===== config.mk =====
export PLATFORM = ihp-sg13g2
export DESIGN_NAME = video_switch_sequencer
export DESIGN_NICKNAME = d
export VERILOG_FILES = /design/src/rtl/video_pkg.sv /design/src/rtl/sync_edge_detect.sv /design/src/rtl/video_switch_sequencer.sv
export SDC_FILE = /design/constraint.sdc
export NUM_CORES = 1
export LEC_CHECK = 0
export BUFFER_PORTS_ARGS = -buffer_cell sg13g2_buf_2
export CAP_MARGIN = 30
export CORE_MARGIN = 18
export CORE_UTILIZATION = 45
export CTS_BUF_LIST = sg13g2_buf_4
export DETAILED_ROUTE_END_ITERATION = 7
export GPL_TIMING_DRIVEN = 0
export RECOVER_POWER = 50
export SYNTH_ARGS = -nofsm -noshare
export SYNTH_HDL_FRONTEND = slang
export SYNTH_HIERARCHICAL = 1
export SYNTH_SLANG_ARGS = --single-unit

===== constraint.sdc =====
create_clock -name clk_50mhz_in -period 3.6 [get_ports clk_50mhz_in]
set_input_delay 0.72 -clock clk_50mhz_in [delete_from_list [all_inputs] [get_ports clk_50mhz_in]]
set_output_delay 0.72 -clock clk_50mhz_in [all_outputs]
set_load 0.005 [all_outputs]

===== src/rtl/video_pkg.sv =====
// Shared definitions for the video switch sequencer: FSM state codes and mode-line bit positions.
// Latency: n/a (definitions only).
// Backpressure: n/a.
package video_pkg;

   // FSM state encodings, also visible to the host on state_out
   localparam logic [2:0] ST_IDLE   = 3'd0;
   localparam logic [2:0] ST_SETTLE = 3'd1;
   localparam logic [2:0] ST_APPLY  = 3'd2;
   localparam logic [2:0] ST_ON     = 3'd3;
   localparam logic [2:0] ST_MUTE   = 3'd4;

   // Bit positions inside host_mode and the applied mode register
   localparam int MODE_HD_SD_BIT    = 2;
   localparam int MODE_RGB_COMP_BIT = 1;
   localparam int MODE_INT_EXT_BIT  = 0;

   // States in which the sequencer is moving between stable configurations
   function automatic logic is_busy(input logic [2:0] st);
      return (st == ST_SETTLE) || (st == ST_APPLY) || (st == ST_MUTE);
   endfunction

endpackage


===== src/rtl/sync_edge_detect.sv =====
// Synchronises an asynchronous active-low strobe and emits a one-clock pulse on each 1->0 transition.
// Latency: 3 clocks from pin fall to pulse (2 synchroniser flops + registered edge).
// Backpressure: none; every detected edge is presented exactly once.
module sync_edge_detect (
   input  logic i_clk,
   input  logic i_rst_n,
   input  logic i_async_x,
   output logic o_fall
);

   logic r_meta;
   logic r_sync;
   logic r_sync_d;
   logic r_fall;

   // Two-flop synchroniser, one history flop and a registered falling-edge pulse.
   // Idle level of the strobe is high, so the chain resets high to avoid a false edge.
   always_ff @(posedge i_clk) begin
      if (!i_rst_n) begin
         r_meta   <= 1'b1;
         r_sync   <= 1'b1;
         r_sync_d <= 1'b1;
         r_fall   <= 1'b0;
      end else begin
         r_meta   <= i_async_x;
         r_sync   <= r_meta;
         r_sync_d <= r_sync;
         r_fall   <= r_sync_d & ~r_sync;
      end
   end

   assign o_fall = r_fall;

endmodule


===== src/rtl/video_switch_sequencer.sv =====
// Sequences video output on/off: waits for a stable input format, applies the host mode while muted, then enables output.
// Latency: output enable follows APPLY entry by BLANK_CYCLES clocks; mute takes effect the clock after an abort condition.
// Backpressure: none; host requests are level inputs re-evaluated every clock.
module video_switch_sequencer
   import video_pkg::*;
#(
   parameter int SETTLE_FRAMES = 4,
   parameter int BLANK_CYCLES  = 50000,
   parameter int VSYNC_TIMEOUT = 2500000
) (
   input  logic       clk_50mhz_in,
   input  logic       reset_x,
   input  logic       vsync_x_in,
   input  logic [7:0] video_format,
   input  logic       host_enable,
   input  logic [2:0] host_mode,
   output logic       video_oe_x,
   output logic       hd_sd_x,
   output logic       rgb_comp_x,
   output logic       int_ext_x,
   output logic       busy,
   output logic [2:0] state_out
);

   localparam int FW = $clog2(SETTLE_FRAMES + 1);
   localparam int DW = $clog2(BLANK_CYCLES + 1);
   localparam int TW = $clog2(VSYNC_TIMEOUT + 1);

   localparam logic [FW-1:0] FRAMES_MAX = FW'(SETTLE_FRAMES);
   localparam logic [DW-1:0] DWELL_MAX  = DW'(BLANK_CYCLES);
   localparam logic [DW-1:0] DWELL_LAST = DW'(BLANK_CYCLES - 1);
   localparam logic [TW-1:0] TO_MAX     = TW'(VSYNC_TIMEOUT);

   logic [2:0]    r_state;
   logic [7:0]    r_fmt;
   logic [2:0]    r_mode;
   logic [2:0]    r_mode_out;
   logic          r_oe_x;
   logic [FW-1:0] r_frames;
   logic [DW-1:0] r_dwell;
   logic [TW-1:0] r_to_cnt;

   logic          w_edge;
   logic          w_timeout;
   logic          w_dwell_done;
   logic          w_settle_abort;
   logic          w_run_abort;

   sync_edge_detect u_vsync_edge (
      .i_clk     (clk_50mhz_in),
      .i_rst_n   (reset_x),
      .i_async_x (vsync_x_in),
      .o_fall    (w_edge)
   );

   assign w_timeout    = (r_to_cnt == TO_MAX);
   assign w_dwell_done = (r_dwell == DWELL_LAST);

   // Losing the request or the signal while still qualifying simply drops back to IDLE
   assign w_settle_abort = !host_enable || (video_format == 8'h00) || w_timeout;

   // Once the mode lines have been driven, any disturbance must pass through MUTE
   assign w_run_abort = !host_enable || (video_format != r_fmt) ||
                        (host_mode != r_mode) || w_timeout;

   // Signal-loss watchdog: clears on every vsync edge, saturates at the timeout value
   always_ff @(posedge clk_50mhz_in) begin
      if (!reset_x) begin
         r_to_cnt <= '0;
      end else if (w_edge) begin
         r_to_cnt <= '0;
      end else if (!w_timeout) begin
         r_to_cnt <= r_to_cnt + TW'(1);
      end
   end

   // Main sequencer: format qualification, mode application, enable and mute dwell.
   // The dwell counter free-runs (saturating) and is cleared by every state transition.
   always_ff @(posedge clk_50mhz_in) begin
      if (!reset_x) begin
         r_state    <= ST_IDLE;
         r_fmt      <= '0;
         r_mode     <= '0;
         r_mode_out <= '0;
         r_oe_x     <= 1'b1;
         r_frames   <= '0;
         r_dwell    <= '0;
      end else begin
         if (r_dwell != DWELL_MAX) begin
            r_dwell <= r_dwell + DW'(1);
         end
         case (r_state)
            ST_IDLE: begin
               r_oe_x <= 1'b1;
               if (host_enable && (video_format != 8'h00)) begin
                  r_fmt    <= video_format;
                  r_frames <= '0;
                  r_dwell  <= '0;
                  r_state  <= ST_SETTLE;
               end
            end
            ST_SETTLE: begin
               if (w_settle_abort) begin
                  r_dwell <= '0;
                  r_state <= ST_IDLE;
               end else if (video_format != r_fmt) begin
                  // A format change restarts qualification, even on a vsync clock
                  r_fmt    <= video_format;
                  r_frames <= '0;
               end else if (r_frames == FRAMES_MAX) begin
                  // Mode lines switch here, while output is still disabled
                  r_mode     <= host_mode;
                  r_mode_out <= host_mode;
                  r_dwell    <= '0;
                  r_state    <= ST_APPLY;
               end else if (w_edge) begin
                  // Leaves SETTLE on reaching FRAMES_MAX, so this never wraps
                  r_frames <= r_frames + FW'(1);
               end
            end
            ST_APPLY: begin
               if (w_run_abort) begin
                  r_oe_x  <= 1'b1;
                  r_dwell <= '0;
                  r_state <= ST_MUTE;
               end else if (w_dwell_done) begin
                  r_oe_x  <= 1'b0;
                  r_dwell <= '0;
                  r_state <= ST_ON;
               end
            end
            ST_ON: begin
               if (w_run_abort) begin
                  r_oe_x  <= 1'b1;
                  r_dwell <= '0;
                  r_state <= ST_MUTE;
               end
            end
            ST_MUTE: begin
               r_oe_x <= 1'b1;
               if (w_dwell_done) begin
                  r_dwell <= '0;
                  r_state <= ST_IDLE;
               end
            end
            default: begin
               r_oe_x  <= 1'b1;
               r_dwell <= '0;
               r_state <= ST_IDLE;
            end
         endcase
      end
   end

   assign video_oe_x = r_oe_x;
   assign hd_sd_x    = r_mode_out[MODE_HD_SD_BIT];
   assign rgb_comp_x = r_mode_out[MODE_RGB_COMP_BIT];
   assign int_ext_x  = r_mode_out[MODE_INT_EXT_BIT];
   assign busy       = is_busy(r_state);
   assign state_out  = r_state;

endmodule


==> Flow_metrics.wiki, run 1 <==
{| class="wikitable"
! Metric !! Value
|-
| Number of vias per cell after detailed routing || 5.35
|-
| Critical path cell sequence || buf_1, xor2_1, nor4_1, nand3_1, o21ai_1, a221oi_1, buf_2, buf_1, nor4_2
|-
| Classification of the worst-slack hold path || reg -> reg
|-
| Overall routed net length || 9070 um
|-
| Most prevalent standard cell on the critical path || buf_1
|-
| Max_cap viols || 0
|-
| Pint || 1.14 mW
|-
| Power share of the clock group || 0.243
|-
| Via total after detailed routing || 2451
|-
| Power per cell area || 203 mW/mm2
|-
| CP Buf/Inv Count || 3
|-
| Number of hold buffers added after CTS || 0
|-
| Num CTS Buffers || 17
|-
| Design Power || 1.38 mW
|-
| Area inside the core boundary || 0.0129 mm2
|-
| RSZ-0062 raised after global routing || no
|-
| Period minus WS final || 2.21 ns
|-
| Ratio of final minimum period to clock period || 0.615
|-
| Transition at the pin with the smallest max-transition slack || 0.498 ns
|-
| Worst path arrival time || 2.36 ns
|-
| Height of the chip || 150 um
|-
| Quantity of gates resized following cts || 0
|-
| Result of the run || finished with violations
|-
| Vias in the first global route || 2646
|-
| DR iter-0 viols || 112
|-
| Final non-filler cell total || 458
|-
| Ports || 23
|-
| Commonest cells after routing, fill and taps aside || dfrbpq_1 (60), tiehi (60), nor2_1 (38), xor2_1 (28), buf_1 (26)
|-
| Share of the core filled with cells in the final layout || 0.527
|-
| DPL Wire Length || 6990 um
|-
| Clock skew after layout || 0.00591 ns
|-
| Crit path max fanout || 8
|-
| Width of the die || 150 um
|-
| Leak pwr || 398 nW
|-
| Synth Area per Inst || 17.0 um2
|-
| Max Fclk || 452 MHz
|-
| Wire length of the first global-routing pass || 15500 um
|-
| Warnings, synthesis || 4
|-
| Ant. Diodes || 0
|-
| Number of detailed-routing iterations run before antenna repair || 4
|-
| Remaining Overflow, GRT || 0
|-
| Ratio of cells with drive above 1 in the final layout || 0.0786
|-
| Post-synth cell types || 28
|-
| Proportion of power drawn by flip-flops and latches || 0.675
|-
| Cell type of the slowest stage on the worst timing path || nor4_1
|-
| Die Outline Area || 0.0226 mm2
|-
| Row cnt || 30
|-
| Critical path start-end classification || in -> reg
|-
| Required time worst endpoint || 3.74 ns
|-
| Violations in the final reports || max-fanout violations
|-
| Mean routed wirelength per cell || 19.8 um
|-
| Final-report hold violation count || 0
|-
| Critical path's largest stage delay || 0.34 ns
|-
| Worst supply voltage drop on vdd || 2.88 mV
|-
| GPL Wtd Cong || 0.484
|-
| Post-placement worst setup slack || 1.26 ns
|-
| Pins over their fanout limit || 1
|-
| Nets || 471
|-
| Total count of max-transition violations in the final report || 0
|-
| Sw Ratio || 0.173
|-
| Switching power summed over all nets || 238 uW
|-
| Number of synthesized register bits || 60
|-
| Port-buffer cells || 22
|-
| Endpoint kind of the worst setup timing path || flip-flop
|-
| Post-synthesis cell area || 0.00588 mm2
|-
| Overall track demand over capacity in global routing || 0.0613
|-
| Initial core utilization || 0.456
|-
| Layout area overhead || 15.6%
|-
| Cell family with the largest share of critical-path delay || simple AND/OR/NAND/NOR gates
|-
| Antenna violations before repair || 0
|-
| Number of well taps || 0
|-
| Number of buffers between clock root and the deepest sink || 2
|-
| Clock-pin slew reported for the worst setup and hold paths after clock tree synthesis || 0.04 ns
|-
| Startpoint class of the critical path || input port
|-
| Clock Latency Late Sink || 0.28 ns
|-
| Post-Syn Instances || 347
|-
| Proportion of synthesized chip area in sequential cells || 0.500
|-
| Routed Antenna Nets || 0
|-
| Post-detailed-route DRC marker count || 0
|-
| Number of inserted filler cells in the final layout || 759
|-
| CTS sink cnt || 60
|-
| Share of power burned in combinational logic || 0.083
|-
| Post-CTS setup buffer count || 0
|-
| TritonCTS clock tree || built
|-
| H-Tree Level Count || 4
|-
| Final WS setup || 1.39 ns
|-
| Cell Count Post-Placement || 437
|-
| Total negative slack || 0 ns
|-
| Worst slew margin || 0.801
|-
| Root Driver || buf_4
|-
| Endpoints failing setup || 0
|-
| Maximum number of pins on one net before global-route repair || 17
|}
==> cell type report <==
type	instances	area (um2)	area share
tie cells	60	435	0.0640
clock inverters	4	21.8	0.00320
repair buffers	32	256	0.0376
inverters	18	98.0	0.0144
plain buffers	10	88.9	0.0131
multi-input cells	257	2720	0.399
flip-flops and latches	60	2940	0.432
clock buffers	17	247	0.0363
==> routing by layer <==
metal | routed length [um] | vias to the layer above | global-route usage
Metal1 | - | 1390 | -
Metal4 | 62 | 0 | 0
Metal2 | 5250 | 1040 | 0.161
Metal3 | 3760 | 21 | 0.0921
Metal5 | 0 | - | 0
==> registers in the layout, indices dropped and copies added, names as in the netlist, 3 cells and up <==
signal,count
r_to_cnt,22
r_dwell,16
r_fmt,8
r_frames,3
r_mode_out,3
state_out,3
==> worst paths after layout <==
kind	start	end	slack (ns)	cells after the start
hold / removal	u_vsync_edge/r_sync_d$_SDFF_PN1_	u_vsync_edge/o_fall$_SDFF_PN0_	0.26	2
hold reg to reg	u_vsync_edge/r_sync_d$_SDFF_PN1_	u_vsync_edge/o_fall$_SDFF_PN0_	0.26	2
setup reg to reg	r_to_cnt[7]$_SDFFE_PP0N_	r_dwell[2]$_SDFF_PN0_	1.59	10
setup / recovery	video_format[5]	r_dwell[0]$_SDFF_PN0_	1.39	9
==> Yosys cell counts <==
cell	n	area (um2)
nor2_2	1	10.9
nand3_1	14	127
or3_1	1	12.7
buf_4	2	29.0
nor4_1	10	109
and3_1	3	38.1
tiehi	2	14.5
nand2_1	20	145
mux2_1	9	163
nand2b_1	11	99.8
nor3_1	20	181
nor2b_1	1	9.07
xnor2_1	21	305
a21oi_1	16	145
and2_1	25	227
nand2b_2	1	14.5
or2_1	1	9.07
inv_1	18	98.0
nor4_2	5	109
buf_1	7	50.8
nand4_1	14	152
o21ai_1	12	109
and4_1	5	72.6
a221oi_1	2	29.0
nor2_1	37	269
buf_2	1	9.07
dfrbpq_1	60	2940
xor2_1	28	406
==> power groups by stage <==
| stage | sequential, mW | clock (mW) | combinational (mW) |
|---|---|---|---|
| after global placement | 0.942 | 0 | 0.107 |
| after detailed placement | 0.941 | 0 | 0.115 |
| after floorplan | 0.939 | 0 | 0.0778 |
| final | 0.931 | 0.335 | 0.114 |
| after CTS | 0.931 | 0.345 | 0.115 |
| after global routing | 0.932 | 0.375 | 0.128 |
==> kinds of logic after synthesis <==
family | count (synthesis) | share of synthesized area
other cells | 2 | 0.00247
mux | 9 | 0.0278
simple gates | 169 | 0.270
flops | 60 | 0.500
compound gates | 30 | 0.0481
buf+inv | 28 | 0.0318
xor+xnor | 49 | 0.121
==> through the flow <==
stage	instance area, um2	hold slack [ns]
6_report	6800	0.260
5_1_grt	6800	0.274
4_1_cts	6850	0.270
3_5_place_dp	6580	0.254
3_3_place_gp	6500	0.256
2_1_floorplan	6310	0.248
==> worst min-delay path, delay by kind of cell, from the launching register on <==
kind | cells | cell delay [ns]
buffers and inverters | 1 | 0.03
flip-flops | 1 | 0.17
AND/OR/NAND/NOR | 1 | 0.03
Power figures use the tool's default switching activity.
==> inputs of run 2 (changes only) <==
--- a/config.mk
+++ b/config.mk
@@ -12,6 +12,7 @@
 export CTS_BUF_LIST = sg13g2_buf_4
 export DETAILED_ROUTE_END_ITERATION = 7
 export GPL_TIMING_DRIVEN = 0
+export PLACE_DENSITY = 0.66
 export RECOVER_POWER = 50
 export SYNTH_ARGS = -nofsm -noshare
 export SYNTH_HDL_FRONTEND = slang
==> constraint.sdc (replaced) <==
create_clock -name clk_50mhz_in -period 1.9 [get_ports clk_50mhz_in]
set_input_delay 0.38 -clock clk_50mhz_in [delete_from_list [all_inputs] [get_ports clk_50mhz_in]]
set_output_delay 0.38 -clock clk_50mhz_in [all_outputs]
set_load 0.005 [all_outputs]
==> run 2 against run 1 <==
The flow still finishes with violations (max-fanout violations). Setup slack got worse by 1.2 ns. Die area did not move. Global-route usage rose by 0.18 points. Final cell count rose by 0.87%. Critical path depth rose by 1. Combinational power rose by 94%.
==> Flow_metrics.wiki, run 2 (synthesis gave the netlist of run 1 again) <==
{| class="wikitable"
! Metric !! Value
|-
| Result of the run || finished with violations
|-
| Violations in the final reports || max-fanout violations
|-
| Critical path start-end classification || reg -> reg
|-
| Antenna violations before repair || 0
|-
| Reg-to-reg setup timing slack || 0.17 ns
|-
| Post-detailed-route DRC marker count || 0
|-
| Number of buffers between clock root and the deepest sink || 2
|-
| Share of the core filled with cells in the final layout || 0.533
|-
| Launch instance of the worst register-to-register path || r_to_cnt[15]$_SDFFE_PP0N_
|-
| Proportion of power drawn by flip-flops and latches || 0.673
|-
| Height of the chip || 150 um
|-
| Share of power burned in combinational logic || 0.084
|-
| Switching power summed over all nets || 456 uW
|-
| Number of detailed-routing iterations run before antenna repair || 4
|-
| Overall track demand over capacity in global routing || 0.0631
|-
| Width of the die || 150 um
|-
| Pins over their fanout limit || 1
|-
| Maximum number of pins on one net before global-route repair || 17
|-
| Mean routed wirelength per cell || 20.3 um
|-
| Period minus WS final || 1.73 ns
|-
| Wire length of the first global-routing pass || 16000 um
|-
| Max_cap viols || 0
|-
| Endpoints failing setup || 0
|-
| Classification of the worst-slack hold path || reg -> reg
|-
| Ratio of final minimum period to clock period || 0.910
|-
| Remaining Overflow, GRT || 0
|-
| Clock skew after layout || 0.00999 ns
|-
| Layout area overhead || 16.8%
|-
| Port-buffer cells || 22
|-
| Overall routed net length || 9390 um
|-
| Max Fclk || 578 MHz
|-
| Register with the highest flop count || r_to_cnt
|-
| Area inside the core boundary || 0.0129 mm2
|-
| Row cnt || 30
|-
| Initial core utilization || 0.456
|-
| Worst supply voltage drop on vdd || 5.02 mV
|-
| Power share of the clock group || 0.243
|-
| Worst setup path startpoint || r_to_cnt[15]$_SDFFE_PP0N_
|-
| Crit path max fanout || 8
|-
| Ports || 23
|-
| CTS sink cnt || 60
|-
| DR iter-0 viols || 117
|-
| Clock Latency Late Sink || 0.28 ns
|-
| Power per cell area || 382 mW/mm2
|-
| Total negative slack || 0 ns
|-
| Ratio of cells with drive above 1 in the final layout || 0.0931
|-
| Sw Ratio || 0.174
|-
| Number of flip-flops under the largest register name || 22
|-
| Via total after detailed routing || 2557
|-
| Cells on worst reg2reg path || 10
|-
| Leak pwr || 394 nW
|-
| Pint || 2.17 mW
|-
| Total count of max-transition violations in the final report || 0
|-
| Transition at the pin with the smallest max-transition slack || 0.480 ns
|-
| Worst slew margin || 0.808
|-
| Required time worst endpoint || 2.05 ns
|-
| Registers with the most flip-flops || r_to_cnt: 22 flops, r_dwell: 16 flops, r_fmt: 8 flops
|-
| Final-report hold violation count || 0
|-
| DPL Wire Length || 7150 um
|-
| Number of vias per cell after detailed routing || 5.53
|-
| Num CTS Buffers || 17
|-
| Endpoint of the most critical setup path || r_dwell[5]$_SDFF_PN0_
|-
| Commonest cells after routing, fill and taps aside || dfrbpq_1 (60), tiehi (60), nor2_1 (38), xor2_1 (28), buf_1 (27)
|-
| TritonCTS clock tree || built
|-
| Number of well taps || 0
|-
| GPL Wtd Cong || 0.495
|-
| Worst path arrival time || 1.88 ns
|-
| Routed Antenna Nets || 0
|-
| H-Tree Level Count || 4
|-
| End of the worst register-to-register path || r_dwell[5]$_SDFF_PN0_
|-
| Clock-pin slew reported for the worst setup and hold paths after clock tree synthesis || 0.04 ns
|-
| Endpoint kind of the worst setup timing path || flip-flop
|-
| Startpoint class of the critical path || flip-flop
|-
| Root Driver || buf_4
|-
| Ant. Diodes || 0
|-
| Die Outline Area || 0.0226 mm2
|-
| Nets || 475
|-
| Vias in the first global route || 2669
|}
-- run 2: changes by cell type in the layout (fill, tap and decap cells not counted) --
cell	before	now
buf_1	26	27
nor4_1	12	9
buf_4	18	19
buf_2	14	17
dlygate4sd2_1	1	0
nor4_2	3	6
-- run 2: worst max-delay path, cell delays in order, from the launching register on --
cell	delay [ns]
dfrbpq_1	0.21
nor4_1	0.17
and3_1	0.17
and4_1	0.18
buf_4	0.10
buf_2	0.12
o21ai_1	0.14
a221oi_1	0.18
buf_2	0.13
buf_2	0.13
nor3_1	0.07
-- run 2: how the worst min path moves through the flow --
| stage | depth (start not counted) | to | start | slack [ns] |
|---|---|---|---|---|
| floorplan | 2 | u_vsync_edge/o_fall$_SDFF_PN0_ | u_vsync_edge/r_sync_d$_SDFF_PN1_ | 0.25 |
| global placement | 1 | u_vsync_edge/r_sync$_SDFF_PN1_ | u_vsync_edge/r_meta$_SDFF_PN1_ | 0.26 |
| detailed placement | 2 | u_vsync_edge/o_fall$_SDFF_PN0_ | u_vsync_edge/r_sync_d$_SDFF_PN1_ | 0.26 |
| CTS | 2 | u_vsync_edge/r_meta$_SDFF_PN1_ | vsync_x_in | 0.25 |
| global route | 2 | u_vsync_edge/r_meta$_SDFF_PN1_ | vsync_x_in | 0.24 |
| finish | 2 | u_vsync_edge/o_fall$_SDFF_PN0_ | u_vsync_edge/r_sync_d$_SDFF_PN1_ | 0.26 |
-- run 2: final cells by class --
| type | count | area [um2] |
|---|---|---|
| Clock buffer | 17 | 247 |
| Buffer | 10 | 88.9 |
| Sequential cell | 60 | 2940 |
| Inverter | 18 | 98.0 |
| Timing Repair Buffer | 36 | 290 |
| Clock inverter | 4 | 21.8 |
| Tie cell | 60 | 435 |
| Multi-Input combinational cell | 257 | 2750 |
| Fill cell | 765 | 6030 |
-- run 2: timing repair --
action,4_1_cts,5_1_grt
gates resized for setup,2,2
setup endpoints to repair,8,8
setup buffers,0,4
pin swaps,0,2
hold buffers,0,0
-- run 2: metal layers --
metal	up-vias	GRT usage	wire length, um
Metal5	-	0	0
Metal4	0	0	157
Metal3	46	0.0944	3930
Metal2	1114	0.166	5300
Metal1	1397	-	-
-- run 2: stage by stage --
stage	instances	hold slack (ns)	setup slack (ns)	total power, mW	cell area, um2
2_1_floorplan	405	0.248	0.368	1.93	6310
3_3_place_gp	427	0.257	0.0370	1.99	6500
3_5_place_dp	437	0.259	-0.156	2.00	6580
4_1_cts	458	0.249	0.0385	2.64	6860
5_1_grt	462	0.244	-0.0000993	2.73	6870
6_report	462	0.260	0.171	2.62	6870
-- run 2: power groups by stage --
stage	logic [mW]	registers (mW)	clock network, mW
2_1_floorplan	0.147	1.78	0
4_1_cts	0.222	1.76	0.658
6_report	0.221	1.76	0.637
3_5_place_dp	0.219	1.78	0
3_3_place_gp	0.203	1.78	0
5_1_grt	0.248	1.77	0.718
==> inputs of run 3 (changes only) <==
--- a/config.mk
+++ b/config.mk
@@ -7,9 +7,8 @@
 export LEC_CHECK = 0
 export BUFFER_PORTS_ARGS = -buffer_cell sg13g2_buf_2
 export CAP_MARGIN = 30
-export CORE_MARGIN = 18
 export CORE_UTILIZATION = 45
-export CTS_BUF_LIST = sg13g2_buf_4
+export CTS_BUF_LIST = sg13g2_buf_8
 export DETAILED_ROUTE_END_ITERATION = 7
 export GPL_TIMING_DRIVEN = 0
 export PLACE_DENSITY = 0.66
==> run 3 against run 2 <==
The run still ends with max-fanout violations unresolved. Power grew 14%. Setup slack lost 0.0045 ns. Utilization grew 2.9 points. Highest routed layer is now Metal5. Clock power grew 59%. Sequential share of layout area shrank 0.80 points. Hold slack lost 0.0058 ns. Non-clock buffer count shrank 3. Critical path type is now in -> reg.
==> Flow_metrics.wiki, run 3 (synthesis gave the netlist of run 1 again) <==
{| class="wikitable"
! Metric !! Value
|-
| Power share of the clock group || 0.337
|-
| Share of the core filled with cells in the final layout || 0.561
|-
| Via total after detailed routing || 2532
|-
| Share of power burned in combinational logic || 0.073
|-
| Leak pwr || 371 nW
|-
| DPL Wire Length || 6770 um
|-
| Final non-filler cell total || 459
|-
| Required time worst endpoint || 1.98 ns
|-
| Mean routed wirelength per cell || 19.5 um
|-
| Post-route Metal2 wirelength || 4820 um
|-
| Height of the chip || 149 um
|-
| Port-buffer cells || 22
|-
| Placed instance area || 0.00658 mm2
|-
| Sum of Metal3 wire segment lengths after detailed routing || 3960 um
|-
| Worst slew margin || 0.799
|-
| Clock Latency Late Sink || 0.22 ns
|-
| Area inside the core boundary || 0.0125 mm2
|-
| DR iter-0 viols || 117
|-
| Final instance area || 0.00700 mm2
|-
| Num CTS Buffers || 17
|-
| GPL Wtd Cong || 0.499
|-
| Remaining Overflow, GRT || 0
|-
| Ant. Diodes || 0
|-
| Cells on worst reg2reg path || 10
|-
| Row cnt || 29
|-
| Number of stages on the worst hold path || 2
|-
| Nets || 472
|-
| Final-report hold violation count || 0
|-
| Design Power || 3.00 mW
|-
| Worst supply voltage drop on vdd || 6.72 mV
|-
| Result of the run || finished with violations
|-
| Period minus WS final || 1.73 ns
|-
| Ratio of final minimum period to clock period || 0.912
|-
| Antenna violations before repair || 0
|-
| Initial core utilization || 0.472
|-
| Number of inserted filler cells in the final layout || 704
|-
| Clock-pin slew reported for the worst setup and hold paths after clock tree synthesis || 0.03 ns
|-
| Overall routed net length || 8940 um
|-
| Startpoint class of the critical path || input port
|-
| Endpoint kind of the worst setup timing path || flip-flop
|-
| Pins over their fanout limit || 1
|-
| Vias in the first global route || 2638
|-
| Max Fclk || 577 MHz
|-
| Ratio of cells with drive above 1 in the final layout || 0.0915
|-
| H-Tree Level Count || 4
|-
| Width of the die || 149 um
|-
| Number of vias per cell after detailed routing || 5.52
|-
| Register with the highest flop count || r_to_cnt
|-
| Transition at the pin with the smallest max-transition slack || 0.505 ns
|-
| Critical path start-end classification || in -> reg
|-
| Pint || 2.49 mW
|-
| Switching power summed over all nets || 506 uW
|-
| Cell Count Post-Placement || 437
|-
| Ports || 23
|-
| Crit path max fanout || 8
|-
| Layout area overhead || 19.0%
|-
| Power per cell area || 428 mW/mm2
|-
| TritonCTS clock tree || built
|-
| Post-detailed-route DRC marker count || 0
|-
| Max_cap viols || 0
|-
| Launch instance of the worst register-to-register path || r_to_cnt[15]$_SDFFE_PP0N_
|-
| Area taken by multi-input logic gates || 0.00275 mm2
|-
| Total count of max-transition violations in the final report || 0
|-
| Sw Ratio || 0.169
|-
| Number of well taps || 0
|-
| Sum of Metal4 wire segment lengths after detailed routing || 125 um
|-
| Proportion of power drawn by flip-flops and latches || 0.590
|-
| Hold_sp || u_vsync_edge/r_sync_d$_SDFF_PN1_
|-
| Register area || 0.00294 mm2
|-
| Worst path arrival time || 1.81 ns
|-
| Worst setup path startpoint || video_format[6]
|-
| Number of flip-flops under the largest register name || 22
|-
| Registers with the most flip-flops || r_to_cnt: 22 flops, r_dwell: 16 flops, r_fmt: 8 flops
|-
| Maximum number of pins on one net before global-route repair || 17
|-
| Wire length of the first global-routing pass || 15100 um
|-
| Number of detailed-routing iterations run before antenna repair || 4
|-
| Number of buffers between clock root and the deepest sink || 2
|-
| Routed Antenna Nets || 0
|-
| Clock skew after layout || 0.00413 ns
|-
| Overall track demand over capacity in global routing || 0.0597
|-
| CTS sink cnt || 60
|-
| Die Outline Area || 0.0223 mm2
|-
| Violations in the final reports || max-fanout violations
|-
| Root Driver || buf_8
|-
| Classification of the worst-slack hold path || reg -> reg
|-
| Endpoints failing setup || 0
|-
| Commonest cells after routing, fill and taps aside || dfrbpq_1 (60), tiehi (60), nor2_1 (38), xor2_1 (28)
|-
| RSZ-0062 raised after global routing || no
|}
-- run 3: changes by cell type in the layout (fill, tap and decap cells not counted), sizes merged --
cell	previous run	this run
buf	63	60
-- run 3: metal layers --
metal	vias up	global-route usage	share of wire
Metal5	-	0	0.0037
Metal4	2	0	0.014
Metal3	37	0.0970	0.44
Metal2	1103	0.147	0.54
Metal1	1390	-	-
-- run 3: power groups by stage --
stage	registers [mW]	clock network [mW]	logic [mW]
final	1.77	1.01	0.219
after global routing	1.77	1.10	0.246
after CTS	1.77	1.04	0.219
after detailed placement	1.78	0	0.217
after global placement	1.78	0	0.205
after floorplan	1.78	0	0.147
-- run 3: metrics by stage --
step | setup slack [ns] | setup TNS, ns | hold slack (ns)
floorplan | 0.368 | 0 | 0.248
global placement | 0.0503 | 0 | 0.258
detailed placement | -0.0920 | -0.517 | 0.257
CTS | 0.00234 | 0 | 0.265
global route | 0.0207 | 0 | 0.281
finish | 0.166 | 0 | 0.254
-- run 3: what timing repair did --
| item | 4_1_cts | 5_1_grt |
|---|---|---|
| endpoints found under the hold margin | 0 | 0 |
| hold buffers | 0 | 0 |
| setup endpoints to repair | 0 | 8 |
| resized for setup | 0 | 3 |
| setup buffers | 0 | 1 |
-- run 3: worst paths after layout --
path / to / slack (ns)
min: u_vsync_edge/o_fall$_SDFF_PN0_ / 0.25
max reg2reg: r_dwell[7]$_SDFF_PN0_ / 0.18
min reg2reg: u_vsync_edge/o_fall$_SDFF_PN0_ / 0.25
max: r_dwell[7]$_SDFF_PN0_ / 0.17
-- run 3: cell type report --
class / instances / area share
Buffer: 10 / 0.0127
Inverter: 18 / 0.0140
Sequential cell: 60 / 0.420
Clock inverter: 4 / 0.00311
Timing Repair Buffer: 33 / 0.0381
Clock buffer: 17 / 0.0573
Tie cell: 60 / 0.0622
Multi-Input combinational cell: 257 / 0.393
-- run 3: worst max-delay path, cell delays in order --
cell and delay, ns:
buf_2 0.07, xor2_1 0.11, nor4_2 0.23, nand3_1 0.27
o21ai_1 0.27, a221oi_1 0.12, buf_2 0.12, buf_2 0.13
nor3_1 0.13
